### src/rtl/servo_bank_ctrl.sv
`default_nettype none
// ============================================================================
// Module   : servo_bank_ctrl
// Brief    : Frame-paced, rate-limited position ramp for a bank of servo channels.
//            Optional arrive_o pulses are enabled by defining SERVO_ARRIVE_IRQ_EN.
// Revision : 1.0 - initial release
// ============================================================================
module servo_bank_ctrl #(
    parameter int CLK_PER_NS = 40,
    parameter int N          = 8,
    parameter int N_CH       = 4,
    parameter int FRAME_MS   = 20,
    parameter int STEP       = 1,
    parameter int INIT_POS   = 128,
    localparam int CW        = $clog2(N_CH)
) (
    input  logic              clk_i,
    input  logic              rstn_i,
    input  logic              en_i,
    input  logic              cmd_valid_i,
    output logic              cmd_ready_o,
    input  logic [CW-1:0]     cmd_ch_i,
    input  logic [N-1:0]      cmd_pos_i,
    output logic [N_CH*N-1:0] pos_o,
    output logic [N_CH-1:0]   en_o,
    output logic              frame_o,
    output logic              busy_o,
    output logic              err_o
`ifdef SERVO_ARRIVE_IRQ_EN
    ,
    output logic [N_CH-1:0]   arrive_o
`endif
);

    localparam int MS_CYC = 1_000_000 / CLK_PER_NS;
    localparam int MSW    = $clog2(MS_CYC + 1);
    localparam int FW     = $clog2(FRAME_MS + 1);

    localparam logic [N-1:0] STEP_N = N'(STEP);
    localparam logic [N-1:0] INIT_N = N'(INIT_POS);

    localparam logic [0:0] IDLE   = 1'b0;
    localparam logic [0:0] UPDATE = 1'b1;

    logic [MSW-1:0]  ms_cnt;
    logic [FW-1:0]   frame_cnt;
    logic            frame_q;
    logic [0:0]      state;
    logic [CW-1:0]   idx;
    logic [N-1:0]    cur [N_CH];
    logic [N-1:0]    tgt [N_CH];
    logic [N_CH-1:0] chan_en;
    logic            busy_q;
    logic            err_q;
    logic            any_diff;
    logic            ms_last;
    logic            frame_last;
    logic            cmd_fire;
    logic            ch_ok;
`ifdef SERVO_ARRIVE_IRQ_EN
    logic [N_CH-1:0] arrive_q;
`endif

    // Move c toward t by at most STEP; the clamp keeps it from overshooting.
    function automatic logic [N-1:0] ramp(input logic [N-1:0] c, input logic [N-1:0] t);
        if (c < t)
            return ((t - c) > STEP_N) ? (c + STEP_N) : t;
        else if (c > t)
            return ((c - t) > STEP_N) ? (c - STEP_N) : t;
        else
            return c;
    endfunction

    assign ms_last    = (ms_cnt == MSW'(MS_CYC - 1));
    assign frame_last = (frame_cnt == FW'(FRAME_MS - 1));
    assign frame_o    = frame_q & en_i;

    always_ff @(posedge clk_i) begin
        if (!rstn_i || !en_i) begin
            ms_cnt    <= '0;
            frame_cnt <= '0;
            frame_q   <= 1'b0;
        end else begin
            frame_q <= ms_last && frame_last;
            if (ms_last) begin
                ms_cnt    <= '0;
                frame_cnt <= frame_last ? '0 : frame_cnt + 1'b1;
            end else begin
                ms_cnt <= ms_cnt + 1'b1;
            end
        end
    end

    assign cmd_ready_o = (state == IDLE) && rstn_i;
    assign cmd_fire    = cmd_valid_i && cmd_ready_o;
    assign ch_ok       = (int'(cmd_ch_i) < N_CH);

    always_comb begin
        any_diff = 1'b0;
        for (int k = 0; k < N_CH; k++)
            if (cur[k] != tgt[k])
                any_diff = 1'b1;
    end

    always_ff @(posedge clk_i) begin
        if (!rstn_i) begin
            state   <= IDLE;
            idx     <= '0;
            chan_en <= '0;
            busy_q  <= 1'b0;
            err_q   <= 1'b0;
            for (int k = 0; k < N_CH; k++) begin
                cur[k] <= INIT_N;
                tgt[k] <= INIT_N;
            end
`ifdef SERVO_ARRIVE_IRQ_EN
            arrive_q <= '0;
`endif
        end else begin
            busy_q <= any_diff;
`ifdef SERVO_ARRIVE_IRQ_EN
            arrive_q <= '0;
`endif
            // Commands only land in IDLE, so they never race the ramp writes.
            if (cmd_fire) begin
                if (ch_ok) begin
                    for (int k = 0; k < N_CH; k++) begin
                        if (cmd_ch_i == CW'(k)) begin
                            tgt[k]     <= cmd_pos_i;
                            chan_en[k] <= 1'b1;
                        end
                    end
                end else begin
                    err_q <= 1'b1;
                end
            end

            if (!en_i) begin
                state <= IDLE;
            end else begin
                case (state)
                    IDLE: begin
                        if (frame_o) begin
                            state <= UPDATE;
                            idx   <= '0;
                        end
                    end
                    default: begin
                        for (int k = 0; k < N_CH; k++) begin
                            if (idx == CW'(k)) begin
                                cur[k] <= ramp(cur[k], tgt[k]);
`ifdef SERVO_ARRIVE_IRQ_EN
                                arrive_q[k] <= (cur[k] != tgt[k]) &&
                                               (ramp(cur[k], tgt[k]) == tgt[k]);
`endif
                            end
                        end
                        if (idx == CW'(N_CH - 1))
                            state <= IDLE;
                        else
                            idx <= idx + 1'b1;
                    end
                endcase
            end
        end
    end

    for (genvar k = 0; k < N_CH; k++) begin : g_pos
        assign pos_o[k*N +: N] = cur[k];
    end

    assign en_o   = {N_CH{en_i}} & chan_en;
    assign busy_o = busy_q;
    assign err_o  = err_q;
`ifdef SERVO_ARRIVE_IRQ_EN
    assign arrive_o = arrive_q;
`endif

endmodule
`default_nettype wire

### config.mk
export PLATFORM = ihp-sg13g2
export DESIGN_NAME = servo_bank_ctrl
export DESIGN_NICKNAME = d
export VERILOG_FILES = /design/src/rtl/servo_bank_ctrl.sv
export SDC_FILE = /design/constraint.sdc
export NUM_CORES = 1
export LEC_CHECK = 0
export ABC_AREA = 0
export ABC_CLOCK_PERIOD_IN_PS = 2600
export BUFFER_PORTS_ARGS = -buffer_cell sg13g2_buf_1
export CORE_MARGIN = 30
export CORE_UTILIZATION = 60
export CTS_CLUSTER_DIAMETER = 30
export DETAILED_ROUTE_END_ITERATION = 8
export PLACE_DENSITY = 0.8
export REMOVE_ABC_BUFFERS = 1
export SLEW_MARGIN = 20
export SYNTH_ARGS = -nofsm -noshare
export SYNTH_HDL_FRONTEND = slang
export SYNTH_SLANG_ARGS = --single-unit
### constraint.sdc
create_clock -name clk_i -period 2.6 [get_ports clk_i]
set_clock_uncertainty 0.05 [all_clocks]
set_input_delay 0.26 -clock clk_i [delete_from_list [all_inputs] [get_ports clk_i]]
set_output_delay 0.26 -clock clk_i [all_outputs]
set_load 0.01 [all_outputs]
==> results of run 1 <==
## metrics by stage
stage	utilization	hold WS [ns]	total power, mW	cells
after floorplan	-	0.219	2.29	1156
after global placement	0.620	0.236	2.39	1272
after detailed placement	0.620	0.236	2.40	1272
after CTS	0.651	0.139	3.77	1292
after global routing	0.651	0.150	3.87	1292
final	0.651	0.160	3.76	1292
## path summary, 6_finish.rpt
| check | cells past startpoint | end | slack, ns |
|---|---|---|---|
| min reg2reg | 1 | ms_cnt[0]$_SDFF_PP0_ | 0.24 |
| max | 12 | cur[2][3]$_SDFFCE_PN0P_ | 0.30 |
| min | 3 | tgt[3][6]$_SDFFCE_PN0P_ | 0.16 |
| max reg2reg | 12 | cur[2][3]$_SDFFCE_PN0P_ | 0.30 |
## worst min-delay path, delay by kind of cell
| family | cells | cell delay [ns] |
|---|---|---|
| AO/OA/AOI/OAI | 1 | 0.04 |
| AND/OR/NAND/NOR | 1 | 0.06 |
| buffers and inverters | 1 | 0.11 |
## metal layers
layer	routed length [um]	global-route usage	vias up
Metal5	0	0	-
Metal2	15600	0.206	3693
Metal3	12600	0.126	274
Metal4	1470	0.00127	0
Metal1	-	-	4218
## cells in the mapped netlist, types with 35 or more instances
| cell | number | share of area |
|---|---|---|
| sg13g2_nand2_1 | 129 | 0.062 |
| sg13g2_nor2_1 | 115 | 0.055 |
| sg13g2_o21ai_1 | 105 | 0.063 |
| sg13g2_dfrbpq_1 | 93 | 0.30 |
| sg13g2_inv_1 | 64 | 0.023 |
| sg13g2_a21oi_1 | 55 | 0.033 |
| sg13g2_buf_1 | 53 | 0.025 |
| sg13g2_xnor2_1 | 46 | 0.044 |
| sg13g2_mux2_1 | 44 | 0.053 |
| sg13g2_nand2b_1 | 44 | 0.026 |
| sg13g2_nor3_1 | 43 | 0.026 |
| sg13g2_nand3_1 | 39 | 0.023 |
| sg13g2_nor2b_1 | 39 | 0.023 |
| sg13g2_nand4_1 | 35 | 0.025 |
## cell families after synthesis
logic type | after synthesis
AND/OR/NAND/NOR | 554
AO/OA/AOI/OAI | 235
buffers and inverters | 171
flip-flops | 93
XOR/XNOR | 68
multiplexers | 45
other | 2
## sequential cells by signal, summed over array words and instances, names as in the netlist
signal	flops
busy_o	1
chan_en	4
cur	32
frame_cnt	5
frame_q	1
idx	2
ms_cnt	15
state	1
tgt	32
## final cells by class
cell class | instances | area [sq um] | share of cell area
tie | 94 | 682 | 0.0417
sequential | 93 | 4560 | 0.278
timing repair buffer | 116 | 844 | 0.0516
multi-input combinational | 902 | 9150 | 0.559
clock inverter | 3 | 16.3 | 0.000998
clock buffer | 17 | 749 | 0.0458
inverter | 67 | 370 | 0.0226
## report_power, final
part	internal [mW]	switching, mW
clock	0.924	0.444
sequential	1.95	0.0197
combinational	0.178	0.244
total	3.05	0.708
==> impl_results.md, run 1 <==
- Result of the run: finished with violations
- Violations in the final reports: fanout limit
- Startpoint of the tightest hold check path: cmd_pos_i[6]
- Resized cells post-CTS: 0
- Setup Slack @ Placement: about 0.33 ns
- Dominant combinational cell family by area after synthesis: simple AND/OR/NAND/NOR gates
- Max Clk Rate: 435 MHz
- Mux cell area share after synthesis: 0.0539
- Avg Synthesized Cell Area: approximately 13 sq um
- TNS Setup: 0 ns
- Slack of the critical path: 0.303 ns
- Fraction of layout cells with a size suffix above 1: 0.0387
- Unique cell type count in the Yosys netlist: between 40 and 50
- Antenna cells: 0
- Clock input transition at the sequential cells of the worst setup and hold paths: 0.03 ns
- Core area: 0.0251 sq mm
- Layout Nets: 1305
- Via count: 8185
- Cell area after placement: 0.0156 sq mm
- Simple-Gate Fraction of Synth Area: 0.325
- Hold-fix buffers, CTS: 0
- Fraction of the mapped netlist area in compound gates: 0.158
- Netlist area before placement: 0.0152 sq mm
- Most used cells in the layout excluding fill and tap cells: 129 x sg13g2_nand2_1, 115 x sg13g2_nor2_1, 115 x sg13g2_buf_1
- Worst Tran Pin Value: a little under 0.5 ns
- Number of H-tree branching levels: 4
- Pwr per Cell Area: 230 mW/mm^2
- Maximum number of pins on one net before global-route repair: 17
- Number of antenna violations at the first check in global routing: 0
- CP max stage cell: sg13g2_dfrbpq_1
- Number of endpoints failing setup at the final stage: 0
- Clock net sink count: 93
- Worst path buffer plus inverter count: 2
- Starting DRT DRC Count: roughly 460
- Rows: 42
- Number of max-cap violations: 0
- Latest clock arrival within the worst-skew pair: 0.30 ns
- Overall global routing resource usage: 0.0811
- Die width: roughly 220 um
- Gr ovfl total: 0
- Commonest register cell after synthesis: sg13g2_dfrbpq_1
- Critical path type: flip-flop to flip-flop
- Maximum fanout along the worst path: 8
- Pins over their fanout limit: 1
- Final Wtd Congestion: 0.513
- Final design area excluding fillers: 0.0164 sq mm
- Gate family responsible for the most delay along the worst path: compound AO/OA/AOI/OAI gates
- Number of register bits inferred by synthesis: 93
- Worst setup path startpoint: tgt[2][4]$_SDFFCE_PN0P_
- Data required time of the worst path: 2.72 ns
- DRC violations left: 0
- Commonest non-fill, non-tap cell in the layout: sg13g2_nand2_1
- Endpoint type of the worst setup path: flip-flop
- Slowest cell delay on critical path: 0.26 ns
- Hold Vio Cnt, Final: 0
- Per-cell via count in the routed design: roughly 6.3
- First-pass GRT wire length: approximately 47000 um
- Tcrit/Tclk final: 0.884
- Number of buffers added on ports: between 50 and 60
- Cell chosen for the clock root: sg13g2_buf_8
- Initial Util: 0.604
- Clk buf depth: 2
- Synthesized instance count: 1168
- Detailed-route wire length: 29700 um
- HPWL after detailed placement: 23600 um
- Cell-by-cell listing of the critical path: xnor2_1 > buf_1 > nand4_1 > a22oi_1 > o21ai_1 > a221oi_1 > nand4_1 > buf_1 > mux2_1 > mux2_1 > nand2_1 > o21ai_1
- Detail-routed net length per standard cell: 23.0 um
- Standby leakage power: slightly above 600 nW
- Number of pins exceeding their max-slew limit in the final report: 0
- Area overhead of the layout relative to synthesis: 7.75%
- Element type at the critical path start: flip-flop
- Number of inserted filler cells in the final layout: 1334
- Number of well taps: 0
- Post-CTS Setup Repair Bufs: 0
- Antenna Violating Nets Remaining: 0
- Pre-antenna DRT Iters: 4
- Worst ir drop on vdd: 7070 uV
- CTS tree: done
- XOR/XNOR Fraction of Synth Area: 0.0650
- Sequential fraction of the synthesis area: 0.300
- Number of buffers inserted during clock tree synthesis: 17
- Relative slew slack: 0.804
- Start of the worst register-to-register path: tgt[2][4]$_SDFFCE_PN0P_
- Setup repair after global routing missed its margin: false
- Worst min path class: primary input to flip-flop
- Die footprint: 0.0480 sq mm
- Minimum clock period: 2.30 ns
- Top Ports: 54
- Via count of the first global-routing pass: 7835
- Die height: 219 um
- Ys Warns: 1
- Arrival time at the worst endpoint: 2.42 ns
No activity file was read; power rests on OpenSTA's default activity.
==> inputs of run 2 (changes only) <==
--- a/config.mk
+++ b/config.mk
@@ -6,13 +6,13 @@
 export NUM_CORES = 1
 export LEC_CHECK = 0
 export ABC_AREA = 0
-export ABC_CLOCK_PERIOD_IN_PS = 2600
+export ABC_CLOCK_PERIOD_IN_PS = 2400
 export BUFFER_PORTS_ARGS = -buffer_cell sg13g2_buf_1
 export CORE_MARGIN = 30
-export CORE_UTILIZATION = 60
+export CORE_UTILIZATION = 63
 export CTS_CLUSTER_DIAMETER = 30
 export DETAILED_ROUTE_END_ITERATION = 8
-export PLACE_DENSITY = 0.8
+export PLACE_DENSITY = 0.9
 export REMOVE_ABC_BUFFERS = 1
 export SLEW_MARGIN = 20
 export SYNTH_ARGS = -nofsm -noshare
==> constraint.sdc (replaced) <==
create_clock -name clk_i -period 2.4 [get_ports clk_i]
set_clock_uncertainty 0.05 [all_clocks]
set_input_delay 0.24 -clock clk_i [delete_from_list [all_inputs] [get_ports clk_i]]
set_output_delay 0.24 -clock clk_i [all_outputs]
set_load 0.01 [all_outputs]
==> impl_results.md, run 2 (same netlist as run 1, synthesis figures left out) <==
- TNS Setup: 0 ns (unchanged)
- Relative slew slack: 0.809 (+0.00561)
- Per-cell via count in the routed design: 6.46 (+2.0%)
- Hold_ws: 0.124 ns (-0.0364 ns)
- Layout Nets: 1316 (+0.84%)
- Number of buffers added on ports: 52 (unchanged)
- Number of buffers inserted during clock tree synthesis: 17 (unchanged)
- Latest clock arrival within the worst-skew pair: 0.31 ns (about the same)
- Initial Util: 0.634 (+0.0301)
- Registers with the highest flip-flop counts: cur x32, tgt x32, ms_cnt x15
- Most used cells in the layout excluding fill and tap cells: 129 x sg13g2_nand2_1, 124 x sg13g2_buf_1, 115 x sg13g2_nor2_1
- Fraction of layout cells with a size suffix above 1: 0.0407 (+0.00198)
- Setup repair after global routing missed its margin: false
- Cell chosen for the clock root: sg13g2_buf_8
- Clock input transition at the sequential cells of the worst setup and hold paths: 0.03 ns (about the same)
- Start of the worst register-to-register path: tgt[1][0]$_SDFFCE_PN0P_
- Number of antenna violations at the first check in global routing: 0 (unchanged)
- Result of the run: finished with violations
- Clk buf depth: 2 (unchanged)
- Worst ir drop on vdd: 5010 uV (-29%)
- Startpoint of the tightest hold check path: cmd_pos_i[6]
- Minimum clock period: 2.23 ns (-0.0632 ns)
- Detailed-route wire length: 30300 um (+2.2%)
- Worst min path class: primary input to flip-flop
- Endpoint type of the worst setup path: flip-flop
- Pins over their fanout limit: 1 (unchanged)
- Die height: 215 um (-1.8%)
- Number of well taps: 0 (unchanged)
- Critical path type: flip-flop to flip-flop
- Number of endpoints failing setup at the final stage: 0 (unchanged)
- Via count: 8418 (+2.8%)
- Die footprint: 0.0463 sq mm (-3.5%)
- Final Wtd Congestion: 0.493 (-3.8%)
- Pwr per Cell Area: 249 mW/mm^2 (+8.4%)
- Worst hold path depth: 3 (unchanged)
- Gr ovfl total: 0 (unchanged)
- Number of H-tree branching levels: 4 (unchanged)
- Antenna Violating Nets Remaining: 0 (unchanged)
- Top Ports: 54 (unchanged)
- First-pass GRT wire length: 47900 um (+1.4%)
- Data required time of the worst path: 2.53 ns (-0.19 ns)
- Arrival time at the worst endpoint: 2.36 ns (-0.06 ns)
- Worst-case reg-to-reg path depth: 12 (unchanged)
- Violations in the final reports: fanout limit
- Hold-fix buffers, CTS: 0 (unchanged)
- Standby leakage power: 553 nW (-11%)
- Slack of the worst reg-to-reg path: 0.17 ns (-0.14 ns)
- DRC violations left: 0 (unchanged)
- CTS tree: done
- Element type at the critical path start: flip-flop
- Area overhead of the layout relative to synthesis: 8.33%
- Maximum number of pins on one net before global-route repair: 17 (unchanged)
- Worst setup path startpoint: tgt[1][0]$_SDFFCE_PN0P_
- Clock net sink count: 93 (unchanged)
- Pre-antenna DRT Iters: 5 (+1)
- HPWL after detailed placement: 23700 um (+0.71%)
- Overall global routing resource usage: 0.0866 (+0.00556)
- Rows: 41 (-2.4%)
- Antenna cells: 0 (unchanged)
- Tcrit/Tclk final: 0.931 (+0.0473)
- Worst Tran Pin Value: 0.478 ns (-0.0141 ns)
- Max Clk Rate: 448 MHz (+2.8%)
- Via count of the first global-routing pass: 7902 (+0.86%)
- Core area: 0.0240 sq mm (-4.7%)
- Number of pins exceeding their max-slew limit in the final report: 0 (unchanged)
- Maximum fanout along the worst path: 8 (unchanged)
- Detail-routed net length per standard cell: 23.3 um (+1.3%)
- Die width: 215 um (-1.8%)
- Overall Power: 4.09 mW (+8.9%)
- Hold Vio Cnt, Final: 0 (unchanged)
- Commonest non-fill, non-tap cell in the layout: sg13g2_nand2_1
- Number of max-cap violations: 0 (unchanged)
- Starting DRT DRC Count: 725 (+59%)
run 2: worst max-delay path: stages (launching register included):
cell and delay (ns):
sg13g2_dfrbpq_1 0.22, sg13g2_nand2b_1 0.15, sg13g2_o21ai_1 0.26, sg13g2_mux2_1 0.22
sg13g2_mux2_1 0.13, sg13g2_or3_1 0.15, sg13g2_or4_1 0.24, sg13g2_o21ai_1 0.06
sg13g2_buf_1 0.22, sg13g2_buf_1 0.14, sg13g2_o21ai_1 0.06, sg13g2_mux2_1 0.12
sg13g2_o21ai_1 0.09
run 2: per-layer routing:
metal	global-route usage	wire, um	share of wire	vias up
Metal5	0	49	0.0016	-
Metal4	0.00411	2100	0.069	5
Metal3	0.129	12600	0.42	392
Metal2	0.224	15600	0.51	3779
Metal1	-	-	-	4242
run 2: path summary, 6_finish.rpt:
kind	to
max	cur[1][1]$_SDFFCE_PN0P_
max reg2reg	cur[1][1]$_SDFFCE_PN0P_
min reg2reg	tgt[2][1]$_SDFFCE_PN0P_
min	tgt[0][6]$_SDFFCE_PN0P_
run 2: what timing repair did:
item / CTS / global route
setup buffers: 0 / 2
gates resized for setup: 0 / 1
hold endpoints to repair: 0 / 0
setup endpoints to repair: 0 / 4
run 2: area by class of cell:
cell class	count	area, sq um
Tie cell	94	682
Timing Repair Buffer	127	927
Clock inverter	3	16.3
Clock buffer	17	749
Inverter	67	370
Fill cell	1191	7500
Multi-Input combinational cell	902	9150
Sequential cell	93	4560
run 2: where the power goes:
group	total, mW	internal (mW)	switching (mW)
sequential	2.13	2.11	0.0214
combinational	0.464	0.197	0.267
clock	1.50	1.00	0.496
total	4.09	3.31	0.784
run 2: stage by stage:
stage / util / instances / setup slack [ns] / instance area (sq um)
6_report: 0.687 / 1303 / 0.166 / 16500
5_1_grt: 0.687 / 1303 / 0.0146 / 16500
4_1_cts: 0.686 / 1301 / 0.178 / 16400
3_5_place_dp: 0.654 / 1281 / 0.208 / 15700
3_3_place_gp: 0.654 / 1281 / 0.243 / 15700
2_1_floorplan: - / 1156 / 0.200 / 14800
==> inputs of run 3 (changes only) <==
--- a/config.mk
+++ b/config.mk
@@ -12,7 +12,7 @@
 export CORE_UTILIZATION = 63
 export CTS_CLUSTER_DIAMETER = 30
 export DETAILED_ROUTE_END_ITERATION = 8
-export PLACE_DENSITY = 0.9
+export PLACE_DENSITY = 0.83
 export REMOVE_ABC_BUFFERS = 1
 export SLEW_MARGIN = 20
 export SYNTH_ARGS = -nofsm -noshare
==> impl_results.md, run 3 (same netlist as run 1, synthesis figures left out) <==
- Result of the run: finished with violations
- Violations in the final reports: fanout limit
- Die width: 215 um (unchanged)
- Clock net sink count: 93 (unchanged)
- Top Ports: 54 (unchanged)
- Core area: 0.0240 sq mm (unchanged)
- Maximum number of pins on one net before global-route repair: 17 (unchanged)
- Relative slew slack: 0.811 (+0.00187)
- Clock input transition at the sequential cells of the worst setup and hold paths: 0.03 ns (about the same)
- Commonest non-fill, non-tap cell in the layout: sg13g2_nand2_1
- Number of buffers inserted during clock tree synthesis: 17 (unchanged)
- Overall Power: 4.08 mW (-0.44%)
- Number of well taps: 0 (unchanged)
- Slack of the critical path: 0.152 ns (-0.0136 ns)
- Pins over their fanout limit: 1 (unchanged)
- Per-cell via count in the routed design: 6.39 (-1.1%)
- Fraction of layout cells with a size suffix above 1: 0.0408 (+0.000157)
- Overall global routing resource usage: 0.0851 (-0.00156)
- Via count of the first global-routing pass: 7804 (-1.2%)
- Area overhead of the layout relative to synthesis: 8.08%
- Detail-routed net length per standard cell: 22.9 um (-1.4%)
- Number of max-cap violations: 0 (unchanged)
- Final Wtd Congestion: 0.490 (-0.67%)
- Clk pwr share: 0.364 (-0.002)
- Switching fraction of total power: 0.189 (-0.00288)
- Slowest cell delay on critical path: 0.26 ns (about the same)
- Registers with the highest flip-flop counts: cur x32, tgt x32, ms_cnt x15
- Gate family responsible for the most delay along the worst path: simple AND/OR/NAND/NOR gates
- Rows: 41 (unchanged)
- Initial Util: 0.634 (unchanged)
- Worst min path class: primary input to flip-flop
- Maximum fanout along the worst path: 8 (unchanged)
- CP max stage cell: sg13g2_or4_1
- Cell-by-cell listing of the critical path: nand2b_1 > o21ai_1 > mux2_1 > mux2_1 > or3_1 > or4_1 > o21ai_1 > buf_1 > buf_2 > mux2_1 > a22oi_1 > o21ai_1
- Number of antenna violations at the first check in global routing: 0 (unchanged)
- Part of the power in combinational logic: 0.113 (about the same)
- Number of endpoints failing setup at the final stage: 0 (unchanged)
- Arrival time at the worst endpoint: 2.37 ns (about the same)
- Number of buffers added on ports: 52 (unchanged)
- Most used cells in the layout excluding fill and tap cells: 129 x sg13g2_nand2_1, 118 x sg13g2_buf_1, 115 x sg13g2_nor2_1
- Antenna cells: 0 (unchanged)
- Detailed-route wire length: 29800 um (-1.8%)
- Pwr per Cell Area: 248 mW/mm^2 (-0.21%)
- Worst Tran Pin Value: 0.474 ns (-0.00470 ns)
- Cell area after placement: 0.0156 sq mm (-0.21%)
- Switching power summed over all nets: 769 uW (-1.9%)
- Sequential cell fraction of total power: 0.523 (+0.002)
- Gr ovfl total: 0 (unchanged)
- Number of inserted filler cells in the final layout: 1197 (+0.50%)
- First-pass GRT wire length: 47300 um (-1.3%)
- Number of H-tree branching levels: 4 (unchanged)
- Hold_ws: 0.128 ns (+0.00433 ns)
- Pre-antenna DRT Iters: 4 (-1)
- Starting DRT DRC Count: 567 (-22%)
- Worst path buffer plus inverter count: 2 (unchanged)
- Standby leakage power: 551 nW (-0.39%)
- Endpoint type of the worst setup path: flip-flop
- CTS tree: done
- TNS Setup: 0 ns (unchanged)
- Max Clk Rate: 445 MHz (-0.60%)
- HPWL after detailed placement: 23600 um (-0.57%)
- Cell chosen for the clock root: sg13g2_buf_8
- Die height: 215 um (unchanged)
- Data required time of the worst path: 2.52 ns (about the same)
- Element type at the critical path start: flip-flop
- Final design area excluding fillers: 0.0164 sq mm (-0.23%)
- Latest clock arrival within the worst-skew pair: 0.30 ns (about the same)
- Antenna Violating Nets Remaining: 0 (unchanged)
- Worst ir drop on vdd: 9120 uV (+82%)
- Die footprint: 0.0463 sq mm (unchanged)
- Setup repair after global routing missed its margin: false
- Hold-fix buffers, CTS: 0 (unchanged)
- Minimum clock period: 2.25 ns (+0.0136 ns)
- Layout Nets: 1311 (-0.38%)
- Setup Slack @ Placement: 0.149 ns (-0.0593 ns)
- Clk buf depth: 2 (unchanged)
- Critical path type: flip-flop to flip-flop
- Number of pins exceeding their max-slew limit in the final report: 0 (unchanged)
- Tcrit/Tclk final: 0.937 (+0.00565)
- Internal power component: 3.31 mW (about the same)
- DRC violations left: 0 (unchanged)
- Hold Vio Cnt, Final: 0 (unchanged)
- Via count: 8292 (-1.5%)
run 3: cell count changes in the layout (fill, tap and decap cells not counted), sizes merged:
cell  before  now
buf      144  139
run 3: per-layer routing:
metal	wire (um)	track usage
Metal5	13	0
Metal4	1720	0.00363
Metal3	12800	0.129
Metal2	15200	0.217
run 3: layout make-up:
type	instances	area, sq um	share of cell area
repair buffers	122	893	0.0544
clock inverters	3	16.3	0.000995
clock buffers	17	749	0.0457
flip-flops and latches	93	4560	0.278
tie cells	94	682	0.0416
inverters	67	370	0.0225
multi-input cells	902	9150	0.557
run 3: path summary, 6_finish.rpt:
check                                        startpoint                      end  slack, ns  cells past startpoint
worst max-delay path            cur[1][0]$_SDFFCE_PN0P_  cur[1][4]$_SDFFCE_PN0P_       0.15                     12
worst min-delay path                       cmd_pos_i[5]  tgt[0][5]$_SDFFCE_PN0P_       0.13                      3
worst max register to register  cur[1][0]$_SDFFCE_PN0P_  cur[1][4]$_SDFFCE_PN0P_       0.15                     12
worst min register to register     ms_cnt[0]$_SDFF_PP0_     ms_cnt[0]$_SDFF_PP0_       0.27                      1
run 3: tightest hold or removal path, delay by kind of cell:
| kind | cells | cell delay, ns |
|---|---|---|
| compound gates | 1 | 0.04 |
| buf+inv | 1 | 0.11 |
| simple gates | 1 | 0.05 |
run 3: per-stage QoR:
stage	instances	utilization
2_1_floorplan	1156	-
3_3_place_gp	1276	0.653
3_5_place_dp	1276	0.653
4_1_cts	1296	0.685
5_1_grt	1298	0.685
6_report	1298	0.685
run 3: what timing repair did:
action | CTS | global route
gates resized for setup | 0 | 0
setup buffers | 0 | 2
endpoints found under the setup margin | 0 | 4
run 3: power by group through the flow:
stage	Clock, mW	Sequential, mW	Combinational [mW]
after floorplan	0	2.14	0.336
after CTS	1.51	2.13	0.450
final	1.48	2.13	0.459
after global routing	1.56	2.13	0.499
after global placement	0	2.15	0.442
after detailed placement	0	2.15	0.448
